$ cat config.mk
export PLATFORM = asap7
export DESIGN_NAME = router_switch_alloc
export DESIGN_NICKNAME = d
export VERILOG_FILES = /design/src/rtl/router_pkg.sv /design/src/rtl/rr_arb5.sv /design/src/rtl/router_switch_alloc.sv
export SDC_FILE = /design/constraint.sdc
export NUM_CORES = 1
export LEC_CHECK = 0
export BUFFER_PORTS_ARGS = -buffer_cell BUFx3_ASAP7_75t_R
export CORE_MARGIN = 1.2
export CORE_UTILIZATION = 65
export CORNER = TC
export DETAILED_ROUTE_END_ITERATION = 8
export GPL_ROUTABILITY_DRIVEN = 0
export GPL_TIMING_DRIVEN = 1
export PLACE_DENSITY = 0.86
export REMOVE_ABC_BUFFERS = 1
export SLEW_MARGIN = 10
export SYNTH_ARGS = -nofsm -noshare
export SYNTH_HDL_FRONTEND = slang
export SYNTH_HIERARCHICAL = 1
export SYNTH_MINIMUM_KEEP_SIZE = 0
export SYNTH_SLANG_ARGS = --single-unit
$ cat constraint.sdc
# times in ps, capacitances in fF
create_clock -name clk -period 720 [get_ports clk]
set_clock_uncertainty 15 [all_clocks]
set_input_delay 72 -clock clk [delete_from_list [all_inputs] [get_ports clk]]
set_output_delay 72 -clock clk [all_outputs]
set_load 0.5 [all_outputs]
$ cat src/rtl/router_pkg.sv
// Shared definitions for the 5-port mesh-router switch allocator: port indices,
// idle select code, flit layout and the round-robin pointer advance.
package router_pkg;

    localparam int NPORTS = 5;

    localparam int P_N = 0;
    localparam int P_S = 1;
    localparam int P_E = 2;
    localparam int P_W = 3;
    localparam int P_L = 4;

    localparam logic [2:0] SEL_NONE = 3'd7;

    localparam int COORD_W_DEF = 3;

    // Header flit layout: {dest_x, dest_y} in the low bits of a 10-bit flit
    localparam int FLIT_W     = 10;
    localparam int HDR_DY_LSB = 0;
    localparam int HDR_DX_LSB = COORD_W_DEF;

    function automatic logic [2:0] rr_next(input logic [2:0] idx);
        return (idx >= 3'(P_L)) ? 3'd0 : idx + 3'd1;
    endfunction

endpackage

$ cat src/rtl/rr_arb5.sv
// Combinational 5-way round-robin arbiter: first requester at or after ptr,
// scanning upward modulo 5.
module rr_arb5
    import router_pkg::*;
(
    input  logic [NPORTS-1:0] req,
    input  logic [2:0]        ptr,
    output logic [2:0]        grant,
    output logic              any_grant
);

    logic [2:0] idx;

    always_comb begin
        grant     = SEL_NONE;
        any_grant = 1'b0;
        idx       = 3'd0;
        for (int k = 0; k < NPORTS; k++) begin
            idx = 3'((int'(ptr) + k) % NPORTS);
            if (!any_grant && req[idx]) begin
                grant     = idx;
                any_grant = 1'b1;
            end
        end
    end

endmodule

$ cat src/rtl/router_switch_alloc.sv
// Switch allocator for a 5-port XY-routed mesh router: routes each input,
// arbitrates per output, and holds the crossbar select until downstream accepts.
module router_switch_alloc
    import router_pkg::*;
#(
    parameter int MY_X    = 1,
    parameter int MY_Y    = 1,
    parameter int COORD_W = COORD_W_DEF
)
(
    input  logic                            clk,
    input  logic                            rst_n,
    input  logic [NPORTS-1:0]               in_valid,
    input  logic [NPORTS*2*COORD_W-1:0]     in_dest,
    output logic [NPORTS-1:0]               in_ready,
    input  logic [NPORTS-1:0]               out_ready,
    output logic [NPORTS-1:0]               out_valid,
    output logic [NPORTS*3-1:0]             xbar_sel
);

    localparam logic [COORD_W-1:0] MX = COORD_W'(MY_X);
    localparam logic [COORD_W-1:0] MY = COORD_W'(MY_Y);

    logic [2:0]        route     [NPORTS];
    logic [NPORTS-1:0] req       [NPORTS];
    logic [2:0]        grant     [NPORTS];
    logic [NPORTS-1:0] any_grant;
    logic [2:0]        sel_q     [NPORTS];
    logic [2:0]        ptr_q     [NPORTS];

    // Dimension-ordered routing: resolve X fully before moving in Y
    function automatic logic [2:0] xy_route(input logic [COORD_W-1:0] dx,
                                            input logic [COORD_W-1:0] dy);
        if (dx > MX)      return 3'(P_E);
        else if (dx < MX) return 3'(P_W);
        else if (dy > MY) return 3'(P_N);
        else if (dy < MY) return 3'(P_S);
        else              return 3'(P_L);
    endfunction

    always_comb begin
        for (int i = 0; i < NPORTS; i++) begin
            route[i] = xy_route(in_dest[i*2*COORD_W + COORD_W +: COORD_W],
                                in_dest[i*2*COORD_W +: COORD_W]);
        end
    end

    always_comb begin
        for (int o = 0; o < NPORTS; o++) begin
            for (int i = 0; i < NPORTS; i++) begin
                req[o][i] = in_valid[i] && (route[i] == 3'(o));
            end
        end
    end

    for (genvar o = 0; o < NPORTS; o++) begin : g_arb
        rr_arb5 u_arb (
            .req       (req[o]),
            .ptr       (ptr_q[o]),
            .grant     (grant[o]),
            .any_grant (any_grant[o])
        );
    end

    // out_valid doubles as the per-output LOCKED flag
    always_ff @(posedge clk) begin
        if (!rst_n) begin
            out_valid <= '0;
            for (int o = 0; o < NPORTS; o++) begin
                sel_q[o] <= SEL_NONE;
                ptr_q[o] <= 3'd0;
            end
        end else begin
            for (int o = 0; o < NPORTS; o++) begin
                if (out_valid[o]) begin
                    if (out_ready[o]) begin
                        out_valid[o] <= 1'b0;
                        sel_q[o]     <= SEL_NONE;
                    end
                end else if (any_grant[o]) begin
                    out_valid[o] <= 1'b1;
                    sel_q[o]     <= grant[o];
                    ptr_q[o]     <= rr_next(grant[o]);
                end
            end
        end
    end

    always_comb begin
        for (int o = 0; o < NPORTS; o++) begin
            xbar_sel[o*3 +: 3] = sel_q[o];
        end
    end

    // Each input routes to exactly one output, so at most one output can ack it
    always_comb begin
        in_ready = '0;
        if (rst_n) begin
            for (int o = 0; o < NPORTS; o++) begin
                for (int i = 0; i < NPORTS; i++) begin
                    if (out_valid[o] && out_ready[o] && sel_q[o] == 3'(i)) begin
                        in_ready[i] = 1'b1;
                    end
                end
            end
        end
    end

endmodule

$ cat asap7_excerpts/config.mk
# From asap7/config.mk (excerpt)
# A value set with ?= is a default, which the design's own settings replace.
export DONT_USE_CELLS          = *x1p*_ASAP7* *xp*_ASAP7*
export DONT_USE_CELLS          += SDF* ICG*
export MIN_ROUTING_LAYER       ?= M2
export MIN_CLK_ROUTING_LAYER   ?= M4
export MAX_ROUTING_LAYER       ?= M7
$ cat asap7_excerpts/tech.lef
# From asap7/lef/asap7_tech_1x_201209.lef (excerpt)
LAYER M1
  TYPE ROUTING ;
  DIRECTION VERTICAL ;
  PITCH 0.036 ;
  WIDTH 0.018 ;
END M1
LAYER M2
  TYPE ROUTING ;
  DIRECTION HORIZONTAL ;
  WIDTH 0.018 ;
  PITCH 0.045 0.036 ;
END M2
LAYER M3
  TYPE ROUTING ;
  DIRECTION VERTICAL ;
  PITCH 0.036 ;
  WIDTH 0.018 ;
END M3
LAYER M4
  TYPE ROUTING ;
  DIRECTION HORIZONTAL ;
  PITCH 0.048 ;
  WIDTH 0.024 ;
END M4
LAYER M5
  TYPE ROUTING ;
  DIRECTION VERTICAL ;
  PITCH 0.048 ;
  WIDTH 0.024 ;
END M5
LAYER M6
  TYPE ROUTING ;
  DIRECTION HORIZONTAL ;
  PITCH 0.064 ;
  WIDTH 0.032 ;
END M6
LAYER M7
  TYPE ROUTING ;
  DIRECTION VERTICAL ;
  PITCH 0.064 ;
  WIDTH 0.032 ;
  TYPE ROUTING ;
  DIRECTION VERTICAL ;
END M7
# From asap7/lef/asap7sc7p5t_28_R_1x_220121a.lef (excerpt)
SITE asap7sc7p5t
  CLASS CORE ;
  SIZE 0.054 BY 0.270 ;
END asap7sc7p5t
$ cat asap7_excerpts/setRC.tcl
# From asap7/setRC.tcl (excerpt)
# kohm/um and fF/um, for estimates until the routed wires are extracted.
set_layer_rc -layer M2 -resistance 4.62311E-02 -capacitance 1.84542E-01
set_layer_rc -layer M3 -resistance 3.63251E-02 -capacitance 1.53955E-01
set_layer_rc -layer M4 -resistance 2.03083E-02 -capacitance 1.89434E-01
set_layer_rc -layer M5 -resistance 1.93005E-02 -capacitance 1.71593E-01
set_layer_rc -layer M6 -resistance 1.18619E-02 -capacitance 1.76146E-01
set_layer_rc -layer M7 -resistance 1.25311E-02 -capacitance 1.47030E-01
set_wire_rc -signal -resistance 3.23151E-02 -capacitance 1.73323E-01
set_wire_rc -clock -resistance 5.13971E-02 -capacitance 1.44549E-01
$ cat asap7_excerpts/cells.lib
/* Parts of the Liberty data used for synthesis and timing (excerpt, values as in the source).
   Cells: for some kinds of gate, the type with the most instances after synthesis of run 1. It also
   covers part of the worst setup path after synthesis of run 1. Delay tables are given for some
   arcs of that path. Of an arc's conditions, only those that set its delay on the path are kept.
   The other tables are samples, cut to their first index points. Units and nominal conditions, the
   same in each file, are given once. Everything else is left out. */
/* asap7/lib/NLDM/asap7sc7p5t_AO_RVT_TT_nldm_211120.lib.gz */
library (asap7sc7p5t_AO_RVT_TT_nldm_211120) {
  delay_model : table_lookup;
  capacitive_load_unit (1,ff);
  leakage_power_unit : "1pW";
  time_unit : "1ps";
  voltage_unit : "1V";
  nom_temperature : 25;
  nom_voltage : 0.7;
  operating_conditions (PVT_0P7V_25C) {
    process : 1;
    temperature : 25;
    voltage : 0.7;
  }
  power_lut_template (power_template_7x7_x1) {
    variable_1 : input_transition_time;
    variable_2 : total_output_net_capacitance;
  }
  cell (AO21x1_ASAP7_75t_R) {
    area : 0.08748;
    leakage_power () {
      value : 121.333;
    }
    pin (Y) {
      direction : output;
      function : "(A1 * A2) + (B)";
      max_capacitance : 46.08;
      internal_power () {
        related_pin : "B";
        when : "(!A1 * !A2)";
        rise_power (power_template_7x7_x1) {
          index_1 ("5, 10");
          index_2 ("0.72, 1.44, 2.88");
          values ( \
            "0.101072, 0.105126, 0.108445", \
            "0.096912, 0.100737, 0.104178" \
          );
        }
      }
    }
    pin (A1) {
      direction : input;
      capacitance : 0.556025;
    }
    pin (A2) {
      direction : input;
      capacitance : 0.57002;
    }
    pin (B) {
      direction : input;
      capacitance : 0.570737;
    }
  }
}
/* asap7/lib/NLDM/asap7sc7p5t_INVBUF_RVT_TT_nldm_220122.lib.gz */
library (asap7sc7p5t_INVBUF_RVT_TT_nldm_211120) {
  cell (INVx1_ASAP7_75t_R) {
    area : 0.04374;
    leakage_power () {
      value : 51.1588;
    }
    pin (Y) {
      direction : output;
      function : "!A";
      max_capacitance : 46.08;
    }
    pin (A) {
      direction : input;
      capacitance : 0.619928;
    }
  }
}
/* asap7/lib/NLDM/asap7sc7p5t_OA_RVT_TT_nldm_211120.lib.gz */
library (asap7sc7p5t_OA_RVT_TT_nldm_211120) {
  lu_table_template (delay_template_7x7_x1) {
    variable_1 : input_net_transition;
    variable_2 : total_output_net_capacitance;
  }
  cell (OA211x2_ASAP7_75t_R) {
    area : 0.11664;
    pin (Y) {
      direction : output;
      function : "(A1 * B * C) + (A2 * B * C)";
      max_capacitance : 92.16;
      timing () {
        related_pin : "B";
        timing_sense : positive_unate;
        timing_type : combinational;
        when : "(A1 * A2 * C)";
        cell_fall (delay_template_7x7_x1) {
          index_1 ("5, 10, 20, 40, 80, 160, 320");
          index_2 ("1.44, 2.88, 5.76, 11.52, 23.04, 46.08, 92.16");
          values ( \
            "35.09, 39.0991, 45.5272, 56.2338, 75.6081, 113.393, 188.486", \
            "36.8354, 40.8781, 47.2683, 57.9714, 77.4708, 115.231, 190.341", \
            "40.1358, 44.159, 50.5925, 61.3056, 80.8182, 118.601, 193.693", \
            "47.7278, 51.6978, 58.1822, 68.9126, 88.4301, 126.244, 201.343", \
            "61.6576, 65.7377, 72.195, 82.9658, 102.491, 140.269, 215.308", \
            "82.877, 87.5061, 94.5731, 105.796, 125.486, 163.275, 238.28", \
            "113.474, 118.779, 126.622, 138.773, 158.961, 196.839, 271.905" \
          );
        }
      }
    }
    pin (A1) {
      direction : input;
      capacitance : 0.488092;
    }
    pin (A2) {
      direction : input;
      capacitance : 0.516908;
    }
    pin (B) {
      direction : input;
      capacitance : 0.393812;
    }
    pin (C) {
      direction : input;
      capacitance : 0.404454;
    }
  }
}
/* asap7/lib/NLDM/asap7sc7p5t_SIMPLE_RVT_TT_nldm_211120.lib.gz */
library (asap7sc7p5t_SIMPLE_RVT_TT_nldm_211120) {
  lu_table_template (delay_template_7x7_x1) {
    variable_1 : input_net_transition;
    variable_2 : total_output_net_capacitance;
  }
  power_lut_template (power_template_7x7_x1) {
    variable_1 : input_transition_time;
    variable_2 : total_output_net_capacitance;
  }
  cell (AND5x1_ASAP7_75t_R) {
    area : 0.11664;
    pin (Y) {
      direction : output;
      function : "(A * B * C * D * E)";
      max_capacitance : 368.64;
      timing () {
        related_pin : "E";
        timing_sense : positive_unate;
        timing_type : combinational;
        cell_rise (delay_template_7x7_x1) {
          index_1 ("5, 10, 20, 40, 80, 160, 320");
          index_2 ("5.76, 11.52, 23.04, 46.08, 92.16, 184.32, 368.64");
          values ( \
            "60.6385, 84.1885, 129.857, 220.712, 402.285, 765.358, 1491.16", \
            "61.6169, 85.1596, 130.832, 221.673, 403.258, 766.331, 1492.13", \
            "63.2084, 86.7433, 132.407, 223.264, 404.848, 767.922, 1493.72", \
            "65.7611, 89.3145, 134.986, 225.854, 407.423, 770.498, 1496.3", \
            "69.8445, 93.4479, 139.169, 230.035, 411.609, 774.541, 1500.48", \
            "75.2529, 99.0913, 145.077, 236.026, 417.502, 780.467, 1506.36", \
            "82.703, 106.835, 152.879, 243.945, 425.784, 788.803, 1514.52" \
          );
        }
      }
    }
    pin (A) {
      direction : input;
      capacitance : 0.515454;
    }
    pin (B) {
      direction : input;
      capacitance : 0.467662;
    }
    pin (C) {
      direction : input;
      capacitance : 0.466734;
    }
    pin (D) {
      direction : input;
      capacitance : 0.468173;
    }
    pin (E) {
      direction : input;
      capacitance : 0.505024;
    }
  }
  cell (NAND2x1_ASAP7_75t_R) {
    area : 0.08748;
    leakage_power () {
      value : 91.2355;
    }
    pin (Y) {
      direction : output;
      function : "(!A) + (!B)";
      max_capacitance : 46.08;
      internal_power () {
        related_pin : "B";
        rise_power (power_template_7x7_x1) {
          index_1 ("5, 10");
          index_2 ("0.72, 1.44, 2.88");
          values ( \
            "0.193895, 0.201608, 0.207855", \
            "0.186267, 0.19231, 0.1993" \
          );
        }
      }
    }
    pin (A) {
      direction : input;
      capacitance : 0.990183;
    }
    pin (B) {
      direction : input;
      capacitance : 0.990331;
    }
  }
  cell (NOR2x1_ASAP7_75t_R) {
    area : 0.08748;
    pin (Y) {
      direction : output;
      function : "(!A * !B)";
      max_capacitance : 46.08;
      timing () {
        related_pin : "A";
        timing_sense : negative_unate;
        timing_type : combinational;
        cell_rise (delay_template_7x7_x1) {
          index_1 ("5, 10, 20, 40, 80, 160, 320");
          index_2 ("0.72, 1.44, 2.88, 5.76, 11.52, 23.04, 46.08");
          values ( \
            "9.49606, 12.3667, 18.0219, 29.2492, 51.6506, 96.4158, 185.878", \
            "11.0345, 13.9278, 19.6124, 30.8605, 53.2708, 98.0424, 187.542", \
            "13.4771, 16.6966, 22.4117, 33.688, 56.1423, 100.93, 190.424", \
            "16.7342, 20.6124, 27.3509, 39.1046, 61.6119, 106.296, 196.011", \
            "20.8504, 25.9927, 34.468, 48.3573, 72.3288, 116.989, 206.751", \
            "25.2769, 32.434, 43.7216, 61.7229, 90.5384, 138.6, 228.136", \
            "29.8446, 39.6717, 55.2448, 79.5158, 115.908, 174.668, 271.132" \
          );
        }
      }
    }
    pin (A) {
      direction : input;
      capacitance : 1.00136;
    }
    pin (B) {
      direction : input;
      capacitance : 1.01718;
    }
  }
}
After elaboration in Yosys (flattened, before gate mapping)
Memories as Yosys holds them, arrays and structs flattened.
Index checks and enable logic that the tools add are counted.

cells by class
  magnitude comparators = 50
  reduce and logical (&&, ||, !) cells = 105
  bitwise operators = 15
  muxes and demuxes = 217
  divide/modulo/power cells = 25
  add/subtract/negate cells = 25
  equality and inequality tests = 40

operators by type and width
  operator                                                 number
  remainder unit 32 x 4 -> 32 bit (second input constant)  20
  two-way mux 3 bit                                        65
  remainder unit 4 x 4 -> 32 bit (second input constant)   5
  two-way mux 1 bit                                        126
  < comparator 3 x 4 -> 1 bit (second input constant)      25
  binary-select mux 1 bit (select 3 bit)                   25
  logical AND 1 bit                                        75
  == test 3 x 2 -> 1 bit (second input constant)           20
  adder 3 x 2 -> 4 bit (second input constant)             10
  == test 3 x 1 -> 1 bit (second input constant)           10
  == test 3 bit (second input constant)                    10
  > comparator 3 x 1 -> 1 bit (second input constant)      10
  logical NOT 3 bit                                        10
  < comparator 3 x 1 -> 1 bit (second input constant)      10
  adder 3 x 1 -> 4 bit (second input constant)             5
  adder 3 x 3 -> 4 bit (second input constant)             5
  logical NOT 1 bit                                        20
  adder 3 x 1 -> 3 bit (second input constant)             5
  >= comparator 3 bit (second input constant)              5
  bitwise OR 1 bit                                         15
  two-way mux 5 bit                                        1

word-level totals
  output and inout port bits = 25
  register bits after elaboration = 5
  memory bits (writable) = 30
  memories = 2

memory list
  name   depth  width  rd ports  clocked after memory_dff  wr ports  RTL line                   source
  ptr_q  5      3      5         0                         5         router_switch_alloc.sv:29  logic [2:0] ptr_q [NPORTS];
  sel_q  5      3      5         0                         5         router_switch_alloc.sv:28  logic [2:0] sel_q [NPORTS];

Depth between registers and ports, before layout
Gate-level depths: netlist of run 1.

  word-level depth = 27
  gate-level depth with buffers = 16
  depth with buffers taken out = 16

Hierarchy
Netlist of run 1, hierarchy kept.

modules (own cells, without submodules)
  module               cells an instance  area each (µm²)  instances
  rr_arb5              114                11.737           5
  router_switch_alloc  312                33.986           1

Worst setup path before layout of run 1
No wires, ideal clock.

  path kind = input-to-reg
  start point = in in_dest[22]
  end point = mem ptr_q[4][1], in the netlist ptr_q[0][13]
  data required time = 689.4 ps
  cell stages on the path = 15
  arrival time = 484.3 ps
  library setup time = 15.6 ps
  path slack = 205.1 ps
  cell sequence = NOR2x1 > AND3x1 > AND3x1 > AND2x2 > NOR2x1 > AO21x1 > AO32x1 > OA22x2 > AND4x1 > OA211x2 > AO21x1 > OR3x1 > XOR2x2 > AND5x1 > OR2x2

RTL lines
  element      RTL line                   source
  from (decl)  router_switch_alloc.sv:14  input logic [NPORTS*2*COORD_W-1:0] in_dest,
  to (decl)    router_switch_alloc.sv:29

Cells and area after synthesis of run 1, for the excerpt's cell types
instances and area
  cell              number  area (µm²)
  INVx1             100     4.374
  NAND2x1           90      7.873
  AO21x1            71      6.211
  NOR2x1            40      3.499
  AND5x1            31      3.616
  OA211x2           25      2.916
  other types (36)  525     64.181
  total             882     92.670

Cell delays on the worst setup path before layout of run 1
No wires, ideal clock.

start of the path
  path kind = input-to-reg
  input arrival = 72.0 ps

arcs
  cell     arc      edges         input slew (ps)  output load (fF)  cell delay (ps)
  NOR2x1   A to Y   fall to rise  0.0              1.10              9.5
  AND3x1   C to Y   rise to rise  13.9             1.12              27.1
  AND3x1   C to Y   rise to rise  16.2             1.05              27.1
  AND2x2   B to Y   rise to rise  15.6             4.00              28.8
  NOR2x1   B to Y   rise to fall  22.7             2.15              18.1
  AO21x1   B to Y   fall to fall  20.4             1.03              26.0
  AO32x1   B1 to Y  fall to fall  11.9             2.62              38.2
  OA22x2   A1 to Y  fall to fall  24.1             3.77              35.0
  AND4x1   A to Y   fall to fall  19.9             0.39              18.0
  OA211x2  B to Y   fall to fall  7.2              0.57              33.4
  AO21x1   B to Y   fall to fall  12.6             0.55              22.0
  OR3x1    B to Y   fall to fall  8.9              1.93              33.9
  XOR2x2   B to Y   fall to rise  20.0             0.51              35.3
  AND5x1   E to Y   rise to rise  8.8              0.50              39.9
  OR2x2    A to Y   rise to rise  15.0             0.56              20.1

at the end point
  arrival time = 484.3 ps
  data required time = 689.4 ps
  path slack = 205.1 ps

==> results of run 1 <==
[kinds of logic (layout without fill, tap and decap cells)]
logic type	count (synthesis)	count (layout)	share of synthesized area
simple gates	393	393	0.3962
compound gates	265	265	0.3359
buf+inv	169	210	0.1263
flops	35	35	0.1101
fa+ha+maj	10	10	0.01416
xor+xnor	10	10	0.01731
[cells in the final DEF, fill, tap and decap left out, types with 7 or more instances in the layout]
cell	count
AND2x2	63
AND3x1	38
AND4x1	22
AND5x1	31
AO21x1	71
AO221x1	25
AO32x1	30
AOI211x1	10
AOI21x1	11
BUFx3	76
DFFHQNx1	35
INVx1	100
INVx2	10
INVx3	12
MAJx2	10
NAND2x1	90
NOR2x1	40
OA211x2	25
OA21x2	39
OA22x2	15
OAI21x1	16
OR2x2	18
OR3x1	45
OR4x1	31
XNOR2x2	7
[worst min path at each step]
stage | from | endpoint | slack [ps] | cells past startpoint
2_1_floorplan | ptr_q[0][6] | ptr_q[0][6] | 35 | 1
3_3_place_gp | ptr_q[0][9] | ptr_q[0][9] | 36 | 1
3_5_place_dp | ptr_q[0][11] | ptr_q[0][11] | 37 | 1
4_1_cts | out_ready[4] | out_valid[4] | 34 | 3
5_1_grt | out_ready[4] | out_valid[4] | 33 | 3
6_report | out_ready[4] | out_valid[4] | 34 | 3
[power by group through the flow]
stage	Combinational (mW)	Sequential (mW)	Clock, mW
after floorplan	0.443	0.100	0
after global placement	0.505	0.102	0
after detailed placement	0.508	0.102	0
after CTS	0.510	0.0997	0.0546
after global routing	0.536	0.101	0.0565
final	0.514	0.0998	0.0550
[worst reg2reg max path, stage by stage (launching register included)]
cell and delay [ps]:
DFFHQNx1 56, INVx1 70, INVx3 40, AND2x2 41
AO221x1 39, AO21x1 34, OR3x1 43, OR3x2 45
AND5x1 26, OR3x1 34, XOR2x2 37, AND5x1 41
OR2x2 21
[flip-flops by register name, indices dropped and copies added (netlist names)]
name and count:
out_valid 5, ptr_q 15, sel_q 15
[per-stage QoR]
step | hold slack [ps] | cell area, µm²
after floorplan | 35.17 | 87.22
after global placement | 36.38 | 96.37
after detailed placement | 36.81 | 96.37
after CTS | 34.09 | 97.60
after global routing | 32.97 | 97.60
final | 34.26 | 97.60
[cell type report]
class                      instances  area share
multi-input combinational        678      0.7250
timing repair buffer              76     0.06812
sequential                        35      0.1046
inverter                         126     0.06409
clock buffer                       8     0.01255
tap                               86     0.02569
[metal layers]
layer	share of wire	vias to the layer above
M3	0.51	708
M4	0.13	56
M7	0	-
M2	0.33	4465
M5	0.019	0
M6	0	0
M1	-	3305
==> impl_metrics.yaml, run 1 <==
critical_path:
  rrSetupSlack_ps: 171
  start_kind: "flip-flop"
  crit_family: "simple AND/OR/NAND/NOR gates"
  cpPeakStageDelay_ps: 70
  r2r_end: "ptr_q[0][13]"
  cp.arrival_ps: 582
  cpMaxStageDelayCell: "INVx1"
  path_class: "reg2reg"
  cp_num_cells: 12
  crit_required_ps: 753
  cp.buffers_inverters: 2
  worstSetupStartpoint: "ptr_q[0][12]"
  endpoint_kind: "flip-flop"
  rr_worst_depth: 12
  r2r_start: "ptr_q[0][12]"
  crit_path_end: "ptr_q[0][13]"
  worstPathCellList: "INVx1, INVx3, AND2x2, AO221x1, AO21x1, OR3x1, OR3x2, AND5x1, OR3x1, XOR2x2, AND5x1, OR2x2"
  cp_max_fo: 17
die:
  die_h_um: 14.34
  initial_utilization: 0.6719
  num_io_pins: 67
  dieArea_um2: 205.6
  fp.dieW_um: 14.34
  core_area_um2: 137.9
  num_rows: 43
routing:
  firstDrtPassIters: 4
  dr_wl_m3_mm: 1.066
  via_per_inst: 8.458
  m2Wirelength_um: 698
  vias: 8534
  drc_errors: 0
  ant_nets: 0
  drt_wl_total_mm: 2.084
  drtIter0Drc: 246
  dr_wl_m4_um: 279
  routedWlPerCell_um: 2.065
placed_design:
  dp.cells: 1001
  dp_hpwl_mm: 1.622
  io_buffers: 66
  pre_cts_slack_ps: 163.4
logic_synthesis:
  synth_seq_cells: 35
  yosysTopAreaCell: "DFFHQNx1"
  synth_area_um2: 92.67
  synth.area.top_cells: "DFFHQNx1, NAND2x1, AO21x1, AND2x2, INVx1"
  post-synth-top-count-cell: "INVx1"
  ys_top_cells_by_count: "INVx1, NAND2x1, AO21x1"
  ys_seq_area_frac: 0.1101
  synth_ff_type: "DFFHQNx1"
  postSynthCellCount: 882
  synth.distinct_cells: 42
  yosysWarnings: 38
  syn-mean-instance-area_um2: 0.1051
  synth_top_area_frac: 0.1101
  synthArstFlopShare: 0
timing:
  relSlewSlack: 0.4889
  fmax_ghz: 1.823
  fin_setup_tns_ps: 0
  setup_ws_ps: 171.5
  hold_viol: 0
  tightest_slew_ps: 163.6
  rsz0062_at_grt: "no"
  setup_viol: 0
  min_period_ps: 548.5
  period_share: 0.7618
  final-max-slew-violation-count: 0
layout:
  multi_input_area_um2: 70.76
  antennaDiodeCount: 0
  nets: 964
  drive_gt1_frac: 0.3391
  final_cells: 1009
  syn2layout_area_growth_pct: 5.318
  final_core_util: 0.7076
  fill_cells: 790
  seq_area_um2: 10.21
pwr:
  power_frac_clock: 0.082
  p_leak_nw: 103.6
  sw_frac_of_total: 0.4681
  p_seq_frac: 0.149
  power_mw: 0.6693
  p_sw_mw: 0.3133
  irDropWorstVdd_v: 0.003404
  p_per_area_mw_per_mm2: 6857
  comb_power_share: 0.769
  internal_power_mw: 0.3559
clock_tree:
  clock_latency_ps: 56
  ctsHtreeMaxLevel: 2
  numCtsBuffers: 5
  cts_setup_buffers: 0
  clockBufferDepth: 2
  root_buffer: "BUFx4"
  ctsResizeCount: 0
  clk_pin_slew_worst_paths_ps: 23
  cts_sinks: 35
  hold_buffers: 0
  cts_tree: "built"
global_routing:
  grt.busiest_layer: "M2"
  grt_overflow: 0
  grt_first_pass_wirelength_mm: 3.396
  grt_max_degree: 26
  grt_use_total: 0.1186
  gr-usage-m4: 0.01914
  grtUsagem3: 0.2552
  gr-usage-m2: 0.2760
  first_global_vias: 7355
hold_path:
  hold_class: "in2reg"
run_status:
  outcome: "completed"
flow_run:
  max-cap-violations: 0
(Power assumes the default switching activity.)
==> run 2, diff against run 1 <==
Settings changed: ABC_AREA from default to 1, CORE_UTILIZATION 65 to 56, PLACE_DENSITY 0.86 to 0.78.
Clock period 720 ps to 500 ps, I/O delays scaled along.
==> impl_metrics.yaml, run 2 <==
run_status:
  outcome: "completed"
logic_synthesis:
  yosysTopAreaCell: "NAND2x1"
  synth.area.top_cells: "NAND2x1, OAI21x1, DFFHQNx1, NAND3x1, NOR2x1"
  synth_ff_type: "DFFHQNx1"
  yosysWarnings: 38
  synth_top_area_frac: 0.1370
  syn-mean-instance-area_um2: 0.1029
  synth_area_um2: 98.31
  ys_seq_area_frac: 0.1038
  postSynthCellCount: 955
  synth_seq_cells: 35
  synthArstFlopShare: 0
  post-synth-top-count-cell: "INVx1"
  synth.distinct_cells: 29
  ys_top_cells_by_count: "INVx1, NAND2x1, NOR2x1"
layout:
  antennaDiodeCount: 0
  final_common_cell: "INVx1"
  final_cell_mix: "INVx1, NAND2x1, NOR2x1"
  nets: 1071
  drive_gt1_frac: 0.2214
  reg_top3: "ptr_q x15, sel_q x15, out_valid x5"
  syn2layout_area_growth_pct: 9.773
  final_cells: 1126
routing:
  vias: 7495
  via_per_inst: 6.656
  firstDrtPassIters: 4
  drtIter0Drc: 124
  drt_wl_total_mm: 1.964
  drc_errors: 0
  ant_nets: 0
  routedWlPerCell_um: 1.744
clock_tree:
  ctsHtreeMaxLevel: 2
  clock_latency_ps: 57
  clk_pin_slew_worst_paths_ps: 25
  ctsResizeCount: 0
  clockBufferDepth: 2
  numCtsBuffers: 5
  hold_buffers: 0
  cts_sinks: 35
  cts_setup_buffers: 0
  cts_tree: "built"
  root_buffer: "BUFx4"
critical_path:
  cp_max_fo: 7
  cp.arrival_ps: 518
  path_class: "reg2reg"
  crit_required_ps: 537
  start_kind: "flip-flop"
  endpoint_kind: "flip-flop"
global_routing:
  grt_max_degree: 14
  grtUsagem3: 0.2179
  grt.busiest_layer: "M3"
  grt_use_total: 0.09766
  first_global_vias: 7125
  gr-usage-m4: 0.01813
  grt_first_pass_wirelength_mm: 3.209
  gr-usage-m2: 0.2147
  grt_overflow: 0
die:
  num_io_pins: 67
  fp.dieW_um: 15.65
  initial_utilization: 0.5757
  core_area_um2: 170.8
  dieArea_um2: 244.9
  die_h_um: 15.65
  num_rows: 48
timing:
  relSlewSlack: 0.6884
  rsz0062_at_grt: "no"
  period_share: 0.9619
  hold_viol: 0
  fin_setup_tns_ps: 0
  setup_viol: 0
  fmax_ghz: 2.079
  min_period_ps: 481.0
  final-max-slew-violation-count: 0
  tightest_slew_ps: 99.70
placed_design:
  io_buffers: 66
  dp_hpwl_mm: 1.751
  dp.cells: 1118
pwr:
  p_seq_frac: 0.101
  power_frac_clock: 0.052
  sw_frac_of_total: 0.5793
  p_leak_nw: 92.10
  internal_power_mw: 0.7428
  irDropWorstVdd_v: 0.004228
  p_per_area_mw_per_mm2: 16360
  p_sw_mw: 1.023
  comb_power_share: 0.847
hold_path:
  hold_class: "in2reg"
flow_run:
  max-cap-violations: 0
## run 2: metrics by stage
stage	util	cell area (µm²)	power [mW]	hold slack, ps	setup WS, ps
detailed placement	0.6228	106.3	1.673	47.41	9.598
finish	0.6320	107.9	1.766	29.17	19.05
floorplan	-	96.46	1.488	41.79	53.56
CTS	0.6316	107.8	1.767	29.48	21.94
global route	0.6320	107.9	1.844	29.37	0.6468
global placement	0.6228	106.3	1.662	46.87	13.93
## run 2: critical path, stage by stage (launching register included)
cell	delay, ps
DFFHQNx1	51
INVx1	38
INVx3	25
NAND2x1	35
INVx1	32
OAI21x1	24
AOI21x1	17
OAI21x1	32
NAND2x2	24
NOR2x2	24
NAND3x2	19
INVx2	14
NAND2x1	15
AND2x2	26
OA21x2	37
OAI21x1	29
OAI21x1	14
## run 2: layout make-up
class	instances	area (µm²)
clock buffers	7	1.385
flip-flops and latches	35	10.21
clock inverters	1	0.1166
fillers	987	62.84
well taps	96	2.799
multi-input cells	692	76.37
repair buffers	81	7.086
inverters	214	9.958
## run 2: final timing paths
path                            slack (ps)  cells past startpoint           end         from
worst min-delay path                    29                      2  out_valid[2]        rst_n
worst min register to register          47                      1   sel_q[3][0]  sel_q[3][0]
worst max-delay path                    19                     16  ptr_q[0][12]  ptr_q[0][4]
worst max register to register          19                     16  ptr_q[0][12]  ptr_q[0][4]
## run 2: metal layers
metal  part of all wire  up-vias  wire, µm
M1                    -     3165         -
M2                 0.37     3975       719
M3                 0.53      316      1038
M4                0.084       39       165
M5                0.020        0        40
M6                    0        0         0
M7                    0        -         0
## run 2: power by group through the flow
| stage | clock network [mW] | registers [mW] | logic, mW |
|---|---|---|---|
| 6_report | 0.0925 | 0.178 | 1.50 |
| 5_1_grt | 0.0956 | 0.180 | 1.57 |
| 4_1_cts | 0.0924 | 0.177 | 1.50 |
| 3_5_place_dp | 0 | 0.181 | 1.49 |
| 3_3_place_gp | 0 | 0.181 | 1.48 |
| 2_1_floorplan | 0 | 0.178 | 1.31 |
## run 2: kinds of logic (layout without fill, tap and decap cells)
logic type | after synthesis | in the layout | share of synthesized area
XOR/XNOR | 20 | 20 | 0.03337
buffers and inverters | 228 | 303 | 0.1200
flip-flops | 35 | 35 | 0.1038
AO/OA/AOI/OAI | 216 | 216 | 0.2557
AND/OR/NAND/NOR | 456 | 456 | 0.4872
==> run 3, diff against run 2 <==
Settings changed: BUFFER_PORTS_ARGS -buffer_cell BUFx3_ASAP7_75t_R to default, CORE_UTILIZATION 56 to 65, DONT_BUFFER_PORTS from default to 1, PLACE_DENSITY 0.78 to 0.82.
Clock period 500 ps to 610 ps, I/O delays scaled along.
==> impl_metrics.yaml, run 3 (synthesis gave the netlist of run 2 again) <==
routing:
  drt_wl_total_mm: 1.885
  drtIter0Drc: 72
  drc_errors: 0
  ant_nets: 0
  firstDrtPassIters: 4
  dr_wl_m3_um: 979
  routedWlPerCell_um: 1.818
  via_per_inst: 7.020
  m2Wirelength_um: 673
  top_layer: "M5"
  dr_wl_m4_um: 190
  vias: 7280
critical_path:
  crit_required_ps: 640
  r2r_start: "ptr_q[0][4]"
  cp_max_fo: 7
  endpoint_kind: "flip-flop"
  rr_worst_depth: 15
  cp.arrival_ps: 520
  r2r_end: "sel_q[1][1]"
  start_kind: "flip-flop"
  path_class: "reg2reg"
  rrSetupSlack_ps: 120
hold_path:
  min_to: "out_valid[2]"
  hold_class: "in2reg"
  hp-start: "rst_n"
  hold_depth: 1
timing:
  fin_setup_tns_ps: 0
  min_period_ps: 490.4
  relSlewSlack: 0.6823
  final-max-slew-violation-count: 0
  period_share: 0.8039
  rsz0062_at_grt: "no"
  fmax_ghz: 2.039
  setup_viol: 0
  setup_ws_ps: 119.6
  hold_slack_ps: 7.734
  tightest_slew_ps: 101.7
  hold_viol: 0
layout:
  final_core_util: 0.6940
  antennaDiodeCount: 0
  final_common_cell: "INVx1"
  syn2layout_area_growth_pct: 2.344
  nets: 990
  final_cell_mix: "INVx1, NAND2x1, NOR2x1"
  drive_gt1_frac: 0.1528
  reg_top3: "ptr_q x15, sel_q x15, out_valid x5"
clock_tree:
  cts_tree: "built"
  root_buffer: "BUFx4"
  clock_latency_ps: 56
  numCtsBuffers: 5
  ctsResizeCount: 0
  cts_setup_buffers: 0
  ctsHtreeMaxLevel: 2
  clockBufferDepth: 2
  clk_pin_slew_worst_paths_ps: 24
  hold_buffers: 0
  cts_sinks: 35
placed_design:
  io_buffers: 0
  pre_cts_slack_ps: 112.8
  dp_hpwl_mm: 1.662
die:
  num_rows: 44
  num_io_pins: 67
  dieArea_um2: 216.0
  die_h_um: 14.70
  initial_utilization: 0.6781
  core_area_um2: 145.0
  fp.dieW_um: 14.70
pwr:
  p_leak_nw: 81.49
  p_per_area_mw_per_mm2: 13940
  irDropWorstVdd_v: 0.003547
flow_run:
  max-cap-violations: 0
global_routing:
  first_global_vias: 6841
  grt_first_pass_wirelength_mm: 3.111
  grt_use_total: 0.1091
  grt_max_degree: 13
  grt_overflow: 0
run_status:
  outcome: "completed"
run 3: area by class of cell:
| type | count | area [µm²] |
|---|---|---|
| inverters | 214 | 9.944 |
| well taps | 88 | 2.566 |
| flip-flops and latches | 35 | 10.21 |
| multi-input cells | 692 | 76.31 |
| clock buffers | 8 | 1.589 |
| fillers | 794 | 44.37 |
run 3: worst max-delay path by stage:
stage | startpoint | to | depth (start not counted)
after floorplan | in_dest[17] | ptr_q[0][14] | 17
after global placement | in_dest[17] | ptr_q[0][14] | 17
after detailed placement | in_dest[17] | ptr_q[0][12] | 18
after CTS | ptr_q[0][4] | ptr_q[0][5] | 15
after global routing | ptr_q[0][4] | ptr_q[0][4] | 16
final | ptr_q[0][4] | sel_q[1][1] | 15
run 3: metrics by stage:
stage	area (µm²)	power [mW]	cells
floorplan	96.46	1.220	941
global placement	99.03	1.312	1029
detailed placement	99.03	1.323	1029
CTS	100.6	1.402	1037
global route	100.6	1.461	1037
finish	100.6	1.402	1037
run 3: layer usage:
metal,global-route usage,vias to the layer above
M5,0.01663,0
M7,0,-
M2,0.2356,3850
M3,0.2433,382
M1,-,3005
M4,0.02614,43
M6,0,0
run 3: worst max-delay path, cell delays in order (launching register included):
cell      delay, ps
DFFHQNx1         51
INVx1            39
INVx3            24
NAND2x1          36
NOR2x1           30
INVx1            26
OAI21x1          30
NAND2x2          30
NOR2x2           24
NAND3x2          25
INVx2            15
NAND2x1          20
AND2x2           29
NOR2x1           27
AND2x2           37
AOI22x1          16
run 3: power breakdown:
part	switching, mW	internal [mW]	leakage, nW	total, mW
logic	0.772	0.405	71.4	1.18
clock network	0.0254	0.0542	2.34	0.0796
registers	0.0266	0.119	7.78	0.146
